File: src/rtl/sync_fifo_param.sv
// Parametrised single-clock FIFO with almost-full/almost-empty thresholds,
// sticky overflow/underflow flags and an optional first-word-fall-through read port.
module sync_fifo_param #(
    parameter int DATA_W    = 8,
    parameter int ADDR_W    = 6,
    parameter int AF_THRESH = 56,
    parameter int AE_THRESH = 8,
    parameter bit FWFT      = 1'b0
) (
    input  logic              clk,
    input  logic              rst,
    input  logic              write_en,
    input  logic [DATA_W-1:0] data_in,
    input  logic              read_en,
    input  logic              err_clr,
    output logic [DATA_W-1:0] data_out,
    output logic              fifo_full,
    output logic              fifo_empty,
    output logic              almost_full,
    output logic              almost_empty,
    output logic [ADDR_W:0]   fifo_count,
    output logic              overflow,
    output logic              underflow
);
    localparam int DEPTH = 1 << ADDR_W;
    localparam logic [ADDR_W:0] DEPTH_C = (ADDR_W + 1)'(DEPTH);
    localparam logic [ADDR_W:0] AF_C    = (ADDR_W + 1)'(AF_THRESH);
    localparam logic [ADDR_W:0] AE_C    = (ADDR_W + 1)'(AE_THRESH);

    logic [DATA_W-1:0] mem [DEPTH];
    logic [ADDR_W-1:0] wr_ptr;
    logic [ADDR_W-1:0] rd_ptr;
    logic [ADDR_W:0]   count_q;
    logic              rd_ok;
    logic              wr_ok;

    // Handshake: write_en/read_en are requests; a request takes effect on the
    // edge where wr_ok/rd_ok is high. A full FIFO still takes a write when a
    // read is accepted on the same edge, so a simultaneous pair never overflows.
    assign rd_ok = read_en & ~fifo_empty;
    assign wr_ok = write_en & (~fifo_full | rd_ok);

    assign fifo_count   = count_q;
    assign fifo_empty   = (count_q == '0);
    assign fifo_full    = (count_q == DEPTH_C);
    assign almost_full  = (count_q >= AF_C);
    assign almost_empty = (count_q <= AE_C);

    // Storage is deliberately left out of reset; stale words are unreachable
    // once the pointers and count are cleared.
    always_ff @(posedge clk) begin
        if (rst && wr_ok) begin
            mem[wr_ptr] <= data_in;
        end
    end

    always_ff @(posedge clk) begin
        if (!rst) begin
            wr_ptr    <= '0;
            rd_ptr    <= '0;
            count_q   <= '0;
            overflow  <= 1'b0;
            underflow <= 1'b0;
        end else begin
            if (wr_ok) begin
                wr_ptr <= wr_ptr + ADDR_W'(1);
            end
            if (rd_ok) begin
                rd_ptr <= rd_ptr + ADDR_W'(1);
            end
            case ({wr_ok, rd_ok})
                2'b10:   count_q <= count_q + (ADDR_W + 1)'(1);
                2'b01:   count_q <= count_q - (ADDR_W + 1)'(1);
                default: count_q <= count_q;
            endcase
            // A fresh error outranks a clear arriving on the same edge.
            if (write_en && !wr_ok) begin
                overflow <= 1'b1;
            end else if (err_clr) begin
                overflow <= 1'b0;
            end
            if (read_en && fifo_empty) begin
                underflow <= 1'b1;
            end else if (err_clr) begin
                underflow <= 1'b0;
            end
        end
    end

    generate
        if (FWFT) begin : g_fwft
            assign data_out = mem[rd_ptr];
        end else begin : g_reg
            logic [DATA_W-1:0] dout_q;
            always_ff @(posedge clk) begin
                if (!rst) begin
                    dout_q <= '0;
                end else if (rd_ok) begin
                    dout_q <= mem[rd_ptr];
                end
            end
            assign data_out = dout_q;
        end
    endgenerate

endmodule

File: config.mk
export PLATFORM = asap7
export DESIGN_NAME = sync_fifo_param
export DESIGN_NICKNAME = d
export VERILOG_FILES = /design/src/rtl/sync_fifo_param.sv
export SDC_FILE = /design/constraint.sdc
export NUM_CORES = 1
export LEC_CHECK = 0
export BUFFER_PORTS_ARGS = -buffer_cell BUFx2_ASAP7_75t_R
export CELL_PAD_IN_SITES_DETAIL_PLACEMENT = 0
export CELL_PAD_IN_SITES_GLOBAL_PLACEMENT = 1
export CORE_MARGIN = 0.5
export CORE_UTILIZATION = 55
export CORNER = TC
export DETAILED_ROUTE_END_ITERATION = 10
export GPL_TIMING_DRIVEN = 0
export PLACE_DENSITY_LB_ADDON = 0.1
export SLEW_MARGIN = 20
export SYNTH_ARGS = -nofsm -noshare
export SYNTH_HDL_FRONTEND = slang
export SYNTH_SLANG_ARGS = --single-unit
File: constraint.sdc
# times in ps, capacitances in fF
create_clock -name clk -period 690 [get_ports clk]
set_clock_uncertainty 20 [all_clocks]
set_input_delay 34.5 -clock clk [delete_from_list [all_inputs] [get_ports clk]]
set_output_delay 34.5 -clock clk [all_outputs]
set_load 1 [all_outputs]
; ---- Yosys cells after proc, flatten, opt, wreduce, memory -nomap -nowiden
; Memory sizes are Yosys's and may differ from the RTL's. A register that Yosys moved wholly into a read port is not among the register bits.
; Index checks and enable logic that the tools add are counted.
[word_totals]
register_bits = 21
ramBits = 512
in_bits = 13
output_inout_bits = 21
elab_cells = 35
n_memories = 1
[op_classes]
n_addsub = 4
order_cmp = 2
eq_ne = 3
n_mux = 6
bitwise_logic = 5
reduce_logical = 9
[mem_list]
columns = memory, depth, width, rd, rd_ports_with_merged_regs, wr, line_no
row1 = mem, 64, 8, 1, 1, 1, 30  ; logic [DATA_W-1:0] mem [DEPTH];
[op_table]
columns = cell, count
row1 = one-hot mux 7 bit (2 select lines), 1
row2 = "adder 6 x 1 -> 6 bit, second input constant", 2
row3 = "adder 7 x 1 -> 7 bit, second input constant", 1
row4 = "equality test 7 bit, second input constant", 1
row5 = "greater-or-equal comparator 7 x 6 -> 1 bit, second input constant", 1
row6 = "<= comparator 7 x 4 -> 1 bit, second input constant", 1
row7 = logical NOT 7 bit, 1
row8 = "subtractor 7 x 1 -> 7 bit, second input constant", 1
row9 = nonzero test 2 bit, 3
row10 = two-way mux 1 bit, 5
row11 = logical AND 1 bit, 3
row12 = bitwise AND 1 bit, 2
row13 = "equality test 2 x 1 -> 1 bit, second input constant", 1
row14 = "equality test 2 bit, second input constant", 1
row15 = logical NOT 1 bit, 2
row16 = NOT 1 bit, 2
row17 = bitwise OR 1 bit, 1

; ---- Longest topological paths before layout
; Gate-level depths: netlist of run 1.
[depth]
depth_word = 8
ltp_mapped = 11
depth_no_buf = 10

; ---- Worst setup path before layout of run 1
; Ideal clock, no wire load.
[synth_path]
path_type = register -> register
startpoint = register count_q[3] (netlist: fifo_count[3])
endpoint = register count_q[6] (netlist: fifo_count[6])
setup_ps = 17.4
arrival_time_ps = 339.2
t_required_ps = 652.6
slack_ps = 313.5
stages_incl_launch_ff = 12
path_buffers = 1
period_less_slack_ps = 376.5
path_cell_list = DFFHQNx1 -> BUFx6f -> AND4x2 -> AO31x2 -> NOR2x2 -> FAx1 -> OR2x2 -> AO21x1 -> AND2x2 -> OA222x2 -> XNOR2x2 -> AND2x2
[synth_via]
elab_chain_cells = 7
word_cells_on_any_way = 13
classes_between = 2 x add/sub / 3 x eq/ne / 1 x mux / 5 x bitwise / 2 x reduce/logical
[synth_lines]
columns = element, line_no
row1 = start: declaration, 33  ; logic [ADDR_W:0] count_q;
row2 = start signal: assignment, 72  ; 2'b10: count_q <= count_q + (ADDR_W + 1)'(1);
row3 = start signal: assignment, 73  ; 2'b01: count_q <= count_q - (ADDR_W + 1)'(1);
row4 = start signal: assignment, 74  ; default: count_q <= count_q;
row5 = logical NOT 7 bit, 44  ; assign fifo_empty = (count_q == '0);
row6 = NOT 1 bit, 40  ; assign rd_ok = read_en & ~fifo_empty;
row7 = bitwise AND 1 bit, 40
row8 = bitwise OR 1 bit, 41  ; assign wr_ok = write_en & (~fifo_full | rd_ok);
row9 = bitwise AND 1 bit, 41
row10 = equality test 2 x 1 -> 1 bit or equality test 2 bit (tied branches), 71  ; case ({wr_ok, rd_ok})
row11 = one-hot mux 7 bit (2 select lines) or nonzero test 2 bit (tied branches), -
; Parallel ways exist; a longest one is shown, timed or not.
; A chain may end at the register's enable or synchronous reset.

==> metrics, run 1 <==
status finished clean; yosys warns 1; count leader, synth DFFHQNx1; Layout Nets 3000; flop-to-flop setup slack 246 ps; CP required 764 ps; unrepaired setup endpoints after global routing false; GRT Residual Overflow 0; initial DRC count 687; CORE AREA 661 um2; Tcrit/Tclk final 0.643; H-tree depth 1; fillers 3642; synthesized area 367 um2; Fin. Hold Viols 0; vias per cell 8.59; Main synth FF type DFFHQNx1; Min-Delay Endpoint mem[17][6]$_DFFE_PP_; setup TNS 0 ps; GPL Wtd Cong 0.645; area share of the largest cell type after synthesis 0.430; Worst Hold Depth 4; number of max-cap violations 0; Clock Latency Late Sink 107 ps; dominant cell type by area after synthesis DFFHQNx1; critical path class reg -> reg; CTS max path bufs 3; Final Slew Violations 0; Worst slew margin 0.687; largest net degree at the start of global routing 25; Startpoint Class flip-flop; asr flop ratio synth 0; CTS tree done; Post-synth top cells DFFHQNx1 (541), AO21x1 (526), NOR2x1 (486); Hold Crit Start data_in[6]; P per Cell Area 6220 nW/um2; Tightest Pin Transition 100 ps; FP Rows 95; Post-route DRC 0; capture point of the worst reg-to-reg path data_out[6]$_SDFFE_PN0P_; Reg power frac 0.427; HP Class in -> reg; power share of the clock group 0.295; CTS Buf Count 30; Avg Inst Size Synth 0.127 um2; area growth from synthesis to layout 6.59%; Synth Instances 2901; ANT nets after route 0; Seq/Total Area, Yosys 0.430; Clock transition at path regs 23 ps; gr usage total 0.187; switching share of power 0.332; number of port buffers 23; Routed WL per cell 3.58 um; path depth of the worst reg2reg path 8; worst vdd ir 3.29 mV; crit path time final 444 ps; die area 720 um2; Hold Slack 2.26 ps; Post-DP HPWL 7870 um; final WL 11600 um; # IOs 34; CTS root buf BUFx8; first-pass GRT wire length 15800 um; Cell variety after synth 41; total vias in the final route 27875; setup violators final 0; Pint 1.63 mW; arrival time at the worst endpoint 517 ps; clock sink count 541; ANT cells 0; Starting Density 0.556; Net Switching 0.809 mW; number of global-route vias before repair 23420; Max Fclk 2250 MHz; layout cell share with drive strength beyond 1 0.240; Die Y 26.8 um; syn_nets 2915; Pre-antenna DRT Iters 4; Synth area leaders DFFHQNx1 (43%), AO21x1 (13%), NOR2x1 (12%); FF-to-FF Start rd_ptr[2]$_SDFFE_PN0P_; die width 26.8 um; Crit. End Element flip-flop; crit-path max FO 10; Yosys reg bits 541; combinational power share 0.278; leakage 390 nW
per-layer routing:
metal / global-route usage / routed length [um]
M7: 0 / 0
M6: 0 / 5
M2: 0.426 / 4000
M3: 0.381 / 5510
M4: 0.0579 / 1620
M5: 0.0458 / 483
power by group through the flow:
stage                     Combinational, mW  Clock [mW]  Sequential (mW)
final                                 0.678       0.718             1.04
after floorplan                       0.458           0             1.07
after detailed placement              0.650           0             1.07
after global routing                  0.679       0.741             1.04
after CTS                             0.656       0.716             1.04
after global placement                0.648           0             1.07
worst max-delay path, cell delays in order (launching register included):
cell	delay, ps
DFFHQNx1	70
INVx2	30
AND2x2	44
BUFx2	48
BUFx2	52
OA211x2	50
OR5x1	53
AO21x1	32
AND5x1	27
area by class of cell:
class | instances | area (um2) | share of cell area
Buffer | 229 | 18.9 | 0.0483
Clock buffer | 47 | 12.3 | 0.0315
Clock inverter | 6 | 1.06 | 0.00272
Inverter | 275 | 12.1 | 0.0308
Multi-Input combinational cell | 1856 | 179 | 0.456
Sequential cell | 541 | 158 | 0.403
Tap cell | 238 | 6.94 | 0.0177
Timing Repair Buffer | 53 | 3.86 | 0.00987
what timing repair did:
action                                 4_1_cts  5_1_grt
endpoints found under the hold margin      178        0
setup buffers                                0        0
setup endpoints to repair                    0        0
hold buffers                                30        0
resized for setup                            0        0
cells in the final DEF, fill, tap and decap left out, types with 4 or more instances in the layout:
cell type  count
AND2x2        25
AND2x4        60
AND3x1        41
AND4x1         4
AND5x1         6
AO21x1       526
AO21x2         5
AO22x1        13
AO33x2        10
BUFx16f       28
BUFx2        212
BUFx3         60
BUFx4f         8
BUFx6f        10
DFFHQNx1     541
INVx1        272
NAND2x1      295
NOR2x1       486
OA211x2      241
OA21x2        18
OR3x1         27
OR4x1         38
OR5x1         26
XNOR2x2       10
through the flow:
stage	worst slack, ps	instance area [um2]	power [mW]	util	instances
after floorplan	313	367	1.52	-	2901
after global placement	270	376	1.72	0.569	3162
after detailed placement	268	376	1.72	0.569	3162
after CTS	256	391	2.41	0.592	3245
after global routing	247	391	2.46	0.592	3245
final	246	391	2.44	0.592	3245
worst max path at each step:
stage / start / end / slack (ps) / cells after the start
2_1_floorplan: fifo_count[3]$_SDFFE_PN0P_ / fifo_count[6]$_SDFFE_PN0P_ / 313 / 11
3_3_place_gp: rd_ptr[2]$_SDFFE_PN0P_ / data_out[6]$_SDFFE_PN0P_ / 270 / 8
3_5_place_dp: rd_ptr[2]$_SDFFE_PN0P_ / data_out[6]$_SDFFE_PN0P_ / 268 / 8
4_1_cts: rd_ptr[2]$_SDFFE_PN0P_ / data_out[6]$_SDFFE_PN0P_ / 256 / 8
5_1_grt: rd_ptr[2]$_SDFFE_PN0P_ / data_out[6]$_SDFFE_PN0P_ / 247 / 8
6_report: rd_ptr[2]$_SDFFE_PN0P_ / data_out[6]$_SDFFE_PN0P_ / 246 / 8
cell families (layout without fill, tap and decap cells):
group | Yosys count | after routing | share of synthesized area
AO/OA/AOI/OAI | 826 | 826 | 0.222
flip-flops | 541 | 541 | 0.430
AND/OR/NAND/NOR | 1019 | 1019 | 0.259
buffers and inverters | 504 | 610 | 0.0844
XOR/XNOR | 10 | 10 | 0.00437
adder cells (fa/ha/maj) | 1 | 1 | 0.000556
registers in the layout, summed over array words and instances (netlist names):
signal and count:
data_out 8, fifo_count 7, mem 512, overflow 1
rd_ptr 6, underflow 1, wr_ptr 6
(Power assumes the default switching activity.)
==> run 2: changes to the inputs <==
--- a/config.mk
+++ b/config.mk
@@ -5,11 +5,12 @@
 export SDC_FILE = /design/constraint.sdc
 export NUM_CORES = 1
 export LEC_CHECK = 0
+export ABC_AREA = 1
 export BUFFER_PORTS_ARGS = -buffer_cell BUFx2_ASAP7_75t_R
 export CELL_PAD_IN_SITES_DETAIL_PLACEMENT = 0
 export CELL_PAD_IN_SITES_GLOBAL_PLACEMENT = 1
 export CORE_MARGIN = 0.5
-export CORE_UTILIZATION = 55
+export CORE_UTILIZATION = 51
 export CORNER = TC
 export DETAILED_ROUTE_END_ITERATION = 10
 export GPL_TIMING_DRIVEN = 0
==> constraint.sdc (replaced) <==
# times in ps, capacitances in fF
create_clock -name clk -period 420 [get_ports clk]
set_clock_uncertainty 20 [all_clocks]
set_input_delay 21 -clock clk [delete_from_list [all_inputs] [get_ports clk]]
set_output_delay 21 -clock clk [all_outputs]
set_load 1 [all_outputs]
==> metrics, run 2 <==
yosys warns 1; Worst path slowest cell DFFHQNx1; Layout Nets 3408; HP Class in -> reg; crit-path max FO 10; gr usage total 0.214; Post-route DRC 0; Yosys reg bits 541; initial DRC count 841; crit path buf inv count 4; Hold Slack 3.56 ps; Pre-antenna DRT Iters 5; CTS Buf Count 31; Seq/Total Area, Yosys 0.386; Synth area leaders DFFHQNx1 (39%), AO21x1 (14%), NAND2x1 (9.5%); Final Slew Violations 0; P per Cell Area 8690 nW/um2; Max Fclk 2360 MHz; GPL Wtd Cong 0.683; die width 29.3 um; number of global-route vias before repair 27592; Hold Crit Start err_clr; Clock Latency Late Sink 111 ps; setup violators final 4; worst vdd ir 4.53 mV; synthesized area 409 um2; violated checks negative setup slack; flop-to-flop setup slack -5 ps; Worst Hold Depth 8; CP peak stage delay 66 ps; capture point of the worst reg-to-reg path data_out[5]$_SDFFE_PN0P_; final WL 15900 um; most common cell after layout, fill and taps aside AO21x1; FP Rows 104; # IOs 34; CTS max path bufs 3; arrival time at the worst endpoint 494 ps; Main synth FF type DFFHQNx1; asr flop ratio synth 0; Routed WL per cell 4.32 um; final setup margin -4.59 ps; max reg flops 512; ANT nets after route 0; CORE AREA 793 um2; most frequent cells in the layout AO21x1 (649), DFFHQNx1 (540), NAND2x1 (445); leakage 456 nW; die area 859 um2; critical path class reg -> reg; count leader, synth AO21x1; status finished with violations; total vias in the final route 33786; dominant cell type by area after synthesis DFFHQNx1; path depth of the worst reg2reg path 11; unrepaired setup endpoints after global routing true; CP Cell Sequence BUFx4f -> INVx2 -> BUFx2 -> BUFx3 -> AO21x1 -> AOI21x1 -> OAI21x1 -> AO21x1 -> AOI21x1 -> OAI21x1 -> AOI21x1; number of port buffers 32; layout cell share with drive strength beyond 1 0.227; CP required 490 ps; GRT Residual Overflow 0; Post-DP HPWL 10600 um; largest net degree at the start of global routing 23; pre-CTS WS -49.6 ps; clock sink count 541; CTS tree done; Die Y 29.3 um; area share of the largest cell type after synthesis 0.386; Startpoint Class flip-flop; crit path time final 425 ps; Design Area, Final 440 um2; Crit. End Element flip-flop; Synth Instances 3235; Cell variety after synth 39; Avg Inst Size Synth 0.126 um2; ANT cells 0; family with the most delay on the worst path buffers and inverters; H-tree depth 1; Fin. Hold Viols 0; DP Area 418 um2; number of max-cap violations 0; total chip power 3.83 mW; Starting Density 0.515; Worst slew margin 0.582; vias per cell 9.18; area growth from synthesis to layout 7.79%; syn_nets 3249; CTS root buf BUFx8; most used cell, CP AOI21x1; Tightest Pin Transition 134 ps; Post-synth top cells AO21x1 (649), DFFHQNx1 (541), NAND2x1 (445); Min-Delay Endpoint overflow$_SDFFE_PN0P_; first-pass GRT wire length 20700 um; FF-to-FF Start rd_ptr[1]$_SDFFE_PN0P_; Tcrit/Tclk final 1.01; Most flops, register mem; Clock transition at path regs 19 ps
==> run 2: cell count changes after synthesis, sizes merged, moves of 134 or more <==
cell   change
AO21     +134
OR3      +319
OA211    -239
NOR2     -282
NAND2    +167
OA21     +150
==> run 2: cell type report <==
cell class,instances,area (um2)
fillers,4220,353
multi-input cells,2215,213
flip-flops and latches,541,158
plain buffers,314,31.4
clock buffers,52,12.8
repair buffers,126,9.78
inverters,165,7.80
well taps,261,7.61
clock inverters,5,0.583
==> run 2: how the worst max path moves through the flow <==
stage	end	depth (start not counted)	slack, ps	startpoint
2_1_floorplan	fifo_count[4]$_SDFFE_PN0P_	12	28	fifo_count[3]$_SDFFE_PN0P_
3_3_place_gp	data_out[6]$_SDFFE_PN0P_	10	-49	rd_ptr[0]$_SDFFE_PN0P_
3_5_place_dp	data_out[6]$_SDFFE_PN0P_	10	-50	rd_ptr[0]$_SDFFE_PN0P_
4_1_cts	mem[59][0]$_DFFE_PP_	12	0.3	fifo_count[4]$_SDFFE_PN0P_
5_1_grt	mem[32][7]$_DFFE_PP_	12	-3	fifo_count[4]$_SDFFE_PN0P_
6_report	data_out[5]$_SDFFE_PN0P_	11	-5	rd_ptr[1]$_SDFFE_PN0P_
==> run 2: per-layer routing <==
| metal | vias to the layer above | global-route usage | share of wire | wire length [um] |
|---|---|---|---|---|
| M2 | 18624 | 0.466 | 0.32 | 5150 |
| M7 | - | 0.00110 | 0.00088 | 14 |
| M6 | 4 | 0.00134 | 0.0014 | 22 |
| M1 | 11201 | - | - | - |
| M3 | 3478 | 0.428 | 0.47 | 7450 |
| M5 | 20 | 0.0646 | 0.049 | 777 |
| M4 | 459 | 0.0885 | 0.16 | 2480 |
==> run 2: worst min-delay path: stages <==
cell	delay, ps
BUFx2	13
BUFx2	16
BUFx2	15
BUFx2	18
NOR2x1	9
BUFx2	17
OA21x2	22
BUFx2	17
==> run 2: logic make-up (layout without fill, tap and decap cells) <==
logic type               Yosys count  in the layout  share of synthesized area
AO/OA/AOI/OAI                   1147           1147                      0.283
AND/OR/NAND/NOR                 1059           1059                      0.234
flip-flops                       541            541                      0.386
buffers and inverters            479            662                     0.0936
XOR/XNOR                           7              7                    0.00275
adder cells (fa/ha/maj)            2              2                   0.000821
==> run 2: per-stage QoR <==
stage	utilization	std cells	TNS, ps
after global routing	0.555	3679	-3.56
after global placement	0.528	3528	-295
after CTS	0.551	3646	0
after floorplan	-	3235	0
after detailed placement	0.528	3528	-314
final	0.555	3679	-6.99
==> run 2: report_power, final <==
part	switching (mW)	leakage, nW	internal, mW
sequential	0.0530	116	1.62
combinational	0.582	319	0.354
clock	0.579	20.4	0.641
total	1.21	456	2.61
==> run 2: timing repair <==
action	4_1_cts	5_1_grt
pin swaps	9	15
setup buffers	3	29
endpoints found under the setup margin	42	274
resized for setup	16	23
hold buffers	58	1
hold endpoints to repair	189	1
cloned	0	3
==> run 3: changes to the inputs <==
--- a/config.mk
+++ b/config.mk
@@ -5,12 +5,11 @@
 export SDC_FILE = /design/constraint.sdc
 export NUM_CORES = 1
 export LEC_CHECK = 0
-export ABC_AREA = 1
 export BUFFER_PORTS_ARGS = -buffer_cell BUFx2_ASAP7_75t_R
 export CELL_PAD_IN_SITES_DETAIL_PLACEMENT = 0
 export CELL_PAD_IN_SITES_GLOBAL_PLACEMENT = 1
 export CORE_MARGIN = 0.5
-export CORE_UTILIZATION = 51
+export CORE_UTILIZATION = 45
 export CORNER = TC
 export DETAILED_ROUTE_END_ITERATION = 10
 export GPL_TIMING_DRIVEN = 0
==> constraint.sdc (replaced) <==
# times in ps, capacitances in fF
create_clock -name clk -period 350 [get_ports clk]
set_clock_uncertainty 20 [all_clocks]
set_input_delay 17.5 -clock clk [delete_from_list [all_inputs] [get_ports clk]]
set_output_delay 17.5 -clock clk [all_outputs]
set_load 1 [all_outputs]
==> metrics, run 3 (same netlist as run 1, synthesis figures left out) <==
number of global-route vias before repair 23384; Starting Density 0.454; WP depth 8; area growth from synthesis to layout 14.5%; crit path buf inv count 2; Post-DP HPWL 8460 um; P per Cell Area 12200 nW/um2; total vias in the final route 28630; GRT Residual Overflow 0; Design Area, Final 421 um2; number of port buffers 23; leakage 457 nW; Most flops, register mem; fillers 4246; CP required 426 ps; violated checks negative setup slack; dpl cells 3187; Layout Nets 3102; DP Area 377 um2; clock sink count 541; Hold Crit Start data_in[7]; final WL 12700 um; first-pass GRT wire length 16500 um; Pre-antenna DRT Iters 4; layout cell share with drive strength beyond 1 0.296; unrepaired setup endpoints after global routing true; # IOs 34; path depth of the worst reg2reg path 8; CTS Buf Count 31; number of max-cap violations 0; setup violators final 130; gr usage total 0.166; ANT cells 0; CP Cell Sequence BUFx3 -> NOR2x2 -> BUFx6f -> OA211x2 -> OR5x1 -> AO21x1 -> OA211x2 -> OA211x2; Crit. End Element flip-flop; max reg flops 512; worst vdd ir 6.23 mV; Post-route DRC 0; most common cell after layout, fill and taps aside DFFHQNx1; capture point of the worst reg-to-reg path data_out[4]$_SDFFE_PN0P_; CTS tree done; HP Class in -> reg; crit-path max FO 8; Worst slew margin 0.729; Fin. Hold Viols 0; CTS root buf BUFx8; Tightest Pin Transition 86.6 ps; Min-Delay Endpoint mem[37][7]$_DFFE_PP_; most frequent cells in the layout DFFHQNx1 (541), AO21x1 (526), NOR2x1 (400); family with the most delay on the worst path compound AO/OA/AOI/OAI gates; critical path class reg -> reg; Worst Hold Depth 5; vias per cell 8.48; die width 29.6 um; Reg area 158 um2; Worst path slowest cell DFFHQNx1; status finished with violations; CORE AREA 808 um2; initial DRC count 733; ANT nets after route 0; Clock Latency Late Sink 111 ps; area of the multi-input gates 188 um2; Final Slew Violations 0; crit path time final 386 ps; Startpoint Class flip-flop; Clock transition at path regs 20 ps; CP peak stage delay 73 ps; final setup margin -35.5 ps; Max Fclk 2590 MHz; most used cell, CP OA211x2; FF-to-FF Start rd_ptr[2]$_SDFFE_PN0P_; flop-to-flop setup slack -36 ps; H-tree depth 1; CTS max path bufs 3; Tcrit/Tclk final 1.10; arrival time at the worst endpoint 462 ps; FP Rows 105; GPL Wtd Cong 0.640; Routed WL per cell 3.75 um; Final Non-Filler Cells 3376; largest net degree at the start of global routing 25; Die Y 29.6 um; die area 874 um2
## run 3: cell types whose count changed in the layout (fill, tap and decap cells not counted), sizes merged, moves of 83 or more
cell | before | now
AO21 | 665 | 531
OA211 | 2 | 241
INV | 170 | 288
OA21 | 168 | 18
OAI21 | 106 | 3
OR3 | 346 | 27
BUF | 492 | 409
AOI21 | 134 | 1
AND2 | 14 | 101
NAND2 | 464 | 298
NOR2 | 205 | 487
## run 3: where the power goes
part | internal [mW] | total [mW] | switching (mW)
logic | 0.617 | 1.54 | 0.927
clock network | 0.822 | 1.53 | 0.708
registers | 1.98 | 2.05 | 0.0646
total | 3.42 | 5.12 | 1.70
## run 3: worst max path at each step
stage                                          start                          to  slack, ps
after global placement        rd_ptr[2]$_SDFFE_PN0P_    data_out[5]$_SDFFE_PN0P_        -77
final                         rd_ptr[2]$_SDFFE_PN0P_    data_out[4]$_SDFFE_PN0P_        -36
after CTS                     rd_ptr[1]$_SDFFE_PN0P_    data_out[4]$_SDFFE_PN0P_        -25
after detailed placement      rd_ptr[2]$_SDFFE_PN0P_    data_out[5]$_SDFFE_PN0P_        -81
after global routing          rd_ptr[2]$_SDFFE_PN0P_    data_out[4]$_SDFFE_PN0P_        -35
after floorplan           fifo_count[3]$_SDFFE_PN0P_  fifo_count[6]$_SDFFE_PN0P_        -27
## run 3: cell type report
class / instances / share of cell area
plain buffers: 182 / 0.0513
inverters: 275 / 0.0287
repair buffers: 184 / 0.0442
clock buffers: 43 / 0.0310
flip-flops and latches: 541 / 0.375
clock inverters: 15 / 0.00426
well taps: 263 / 0.0182
multi-input cells: 1873 / 0.447
## run 3: routing by layer
layer,routed length [um],global-route usage,up-vias
M7,15,0.00167,-
M4,1470,0.0437,237
M6,6,0.000294,3
M1,-,-,9995
M3,6190,0.351,2262
M2,4660,0.385,16123
M5,334,0.0265,10
## run 3: stage by stage
step	hold WS (ps)	utilization	total power [mW]	setup WS, ps	TNS [ps]
2_1_floorplan	14.5	-	3.00	-26.5	-35.3
3_3_place_gp	33.4	0.466	3.42	-77.3	-9677
3_5_place_dp	33.8	0.466	3.42	-81.3	-10582
4_1_cts	1.08	0.497	5.03	-24.9	-197
5_1_grt	2.53	0.520	5.18	-35.3	-3066
6_report	8.14	0.520	5.12	-35.5	-810
## run 3: worst min-delay path: stages
cell and delay, ps:
BUFx2 15, BUFx2 17, BUFx2 30, BUFx2 40, AO21x1 30
## run 3: repair_timing
| action | CTS | global route |
|---|---|---|
| endpoints found under the hold margin | 537 | 1 |
| hold buffers | 50 | 1 |
| setup buffers | 47 | 51 |
| resized for setup | 174 | 228 |
| cloned | 4 | 28 |
| pin swaps | 22 | 24 |
| setup endpoints to repair | 523 | 148 |
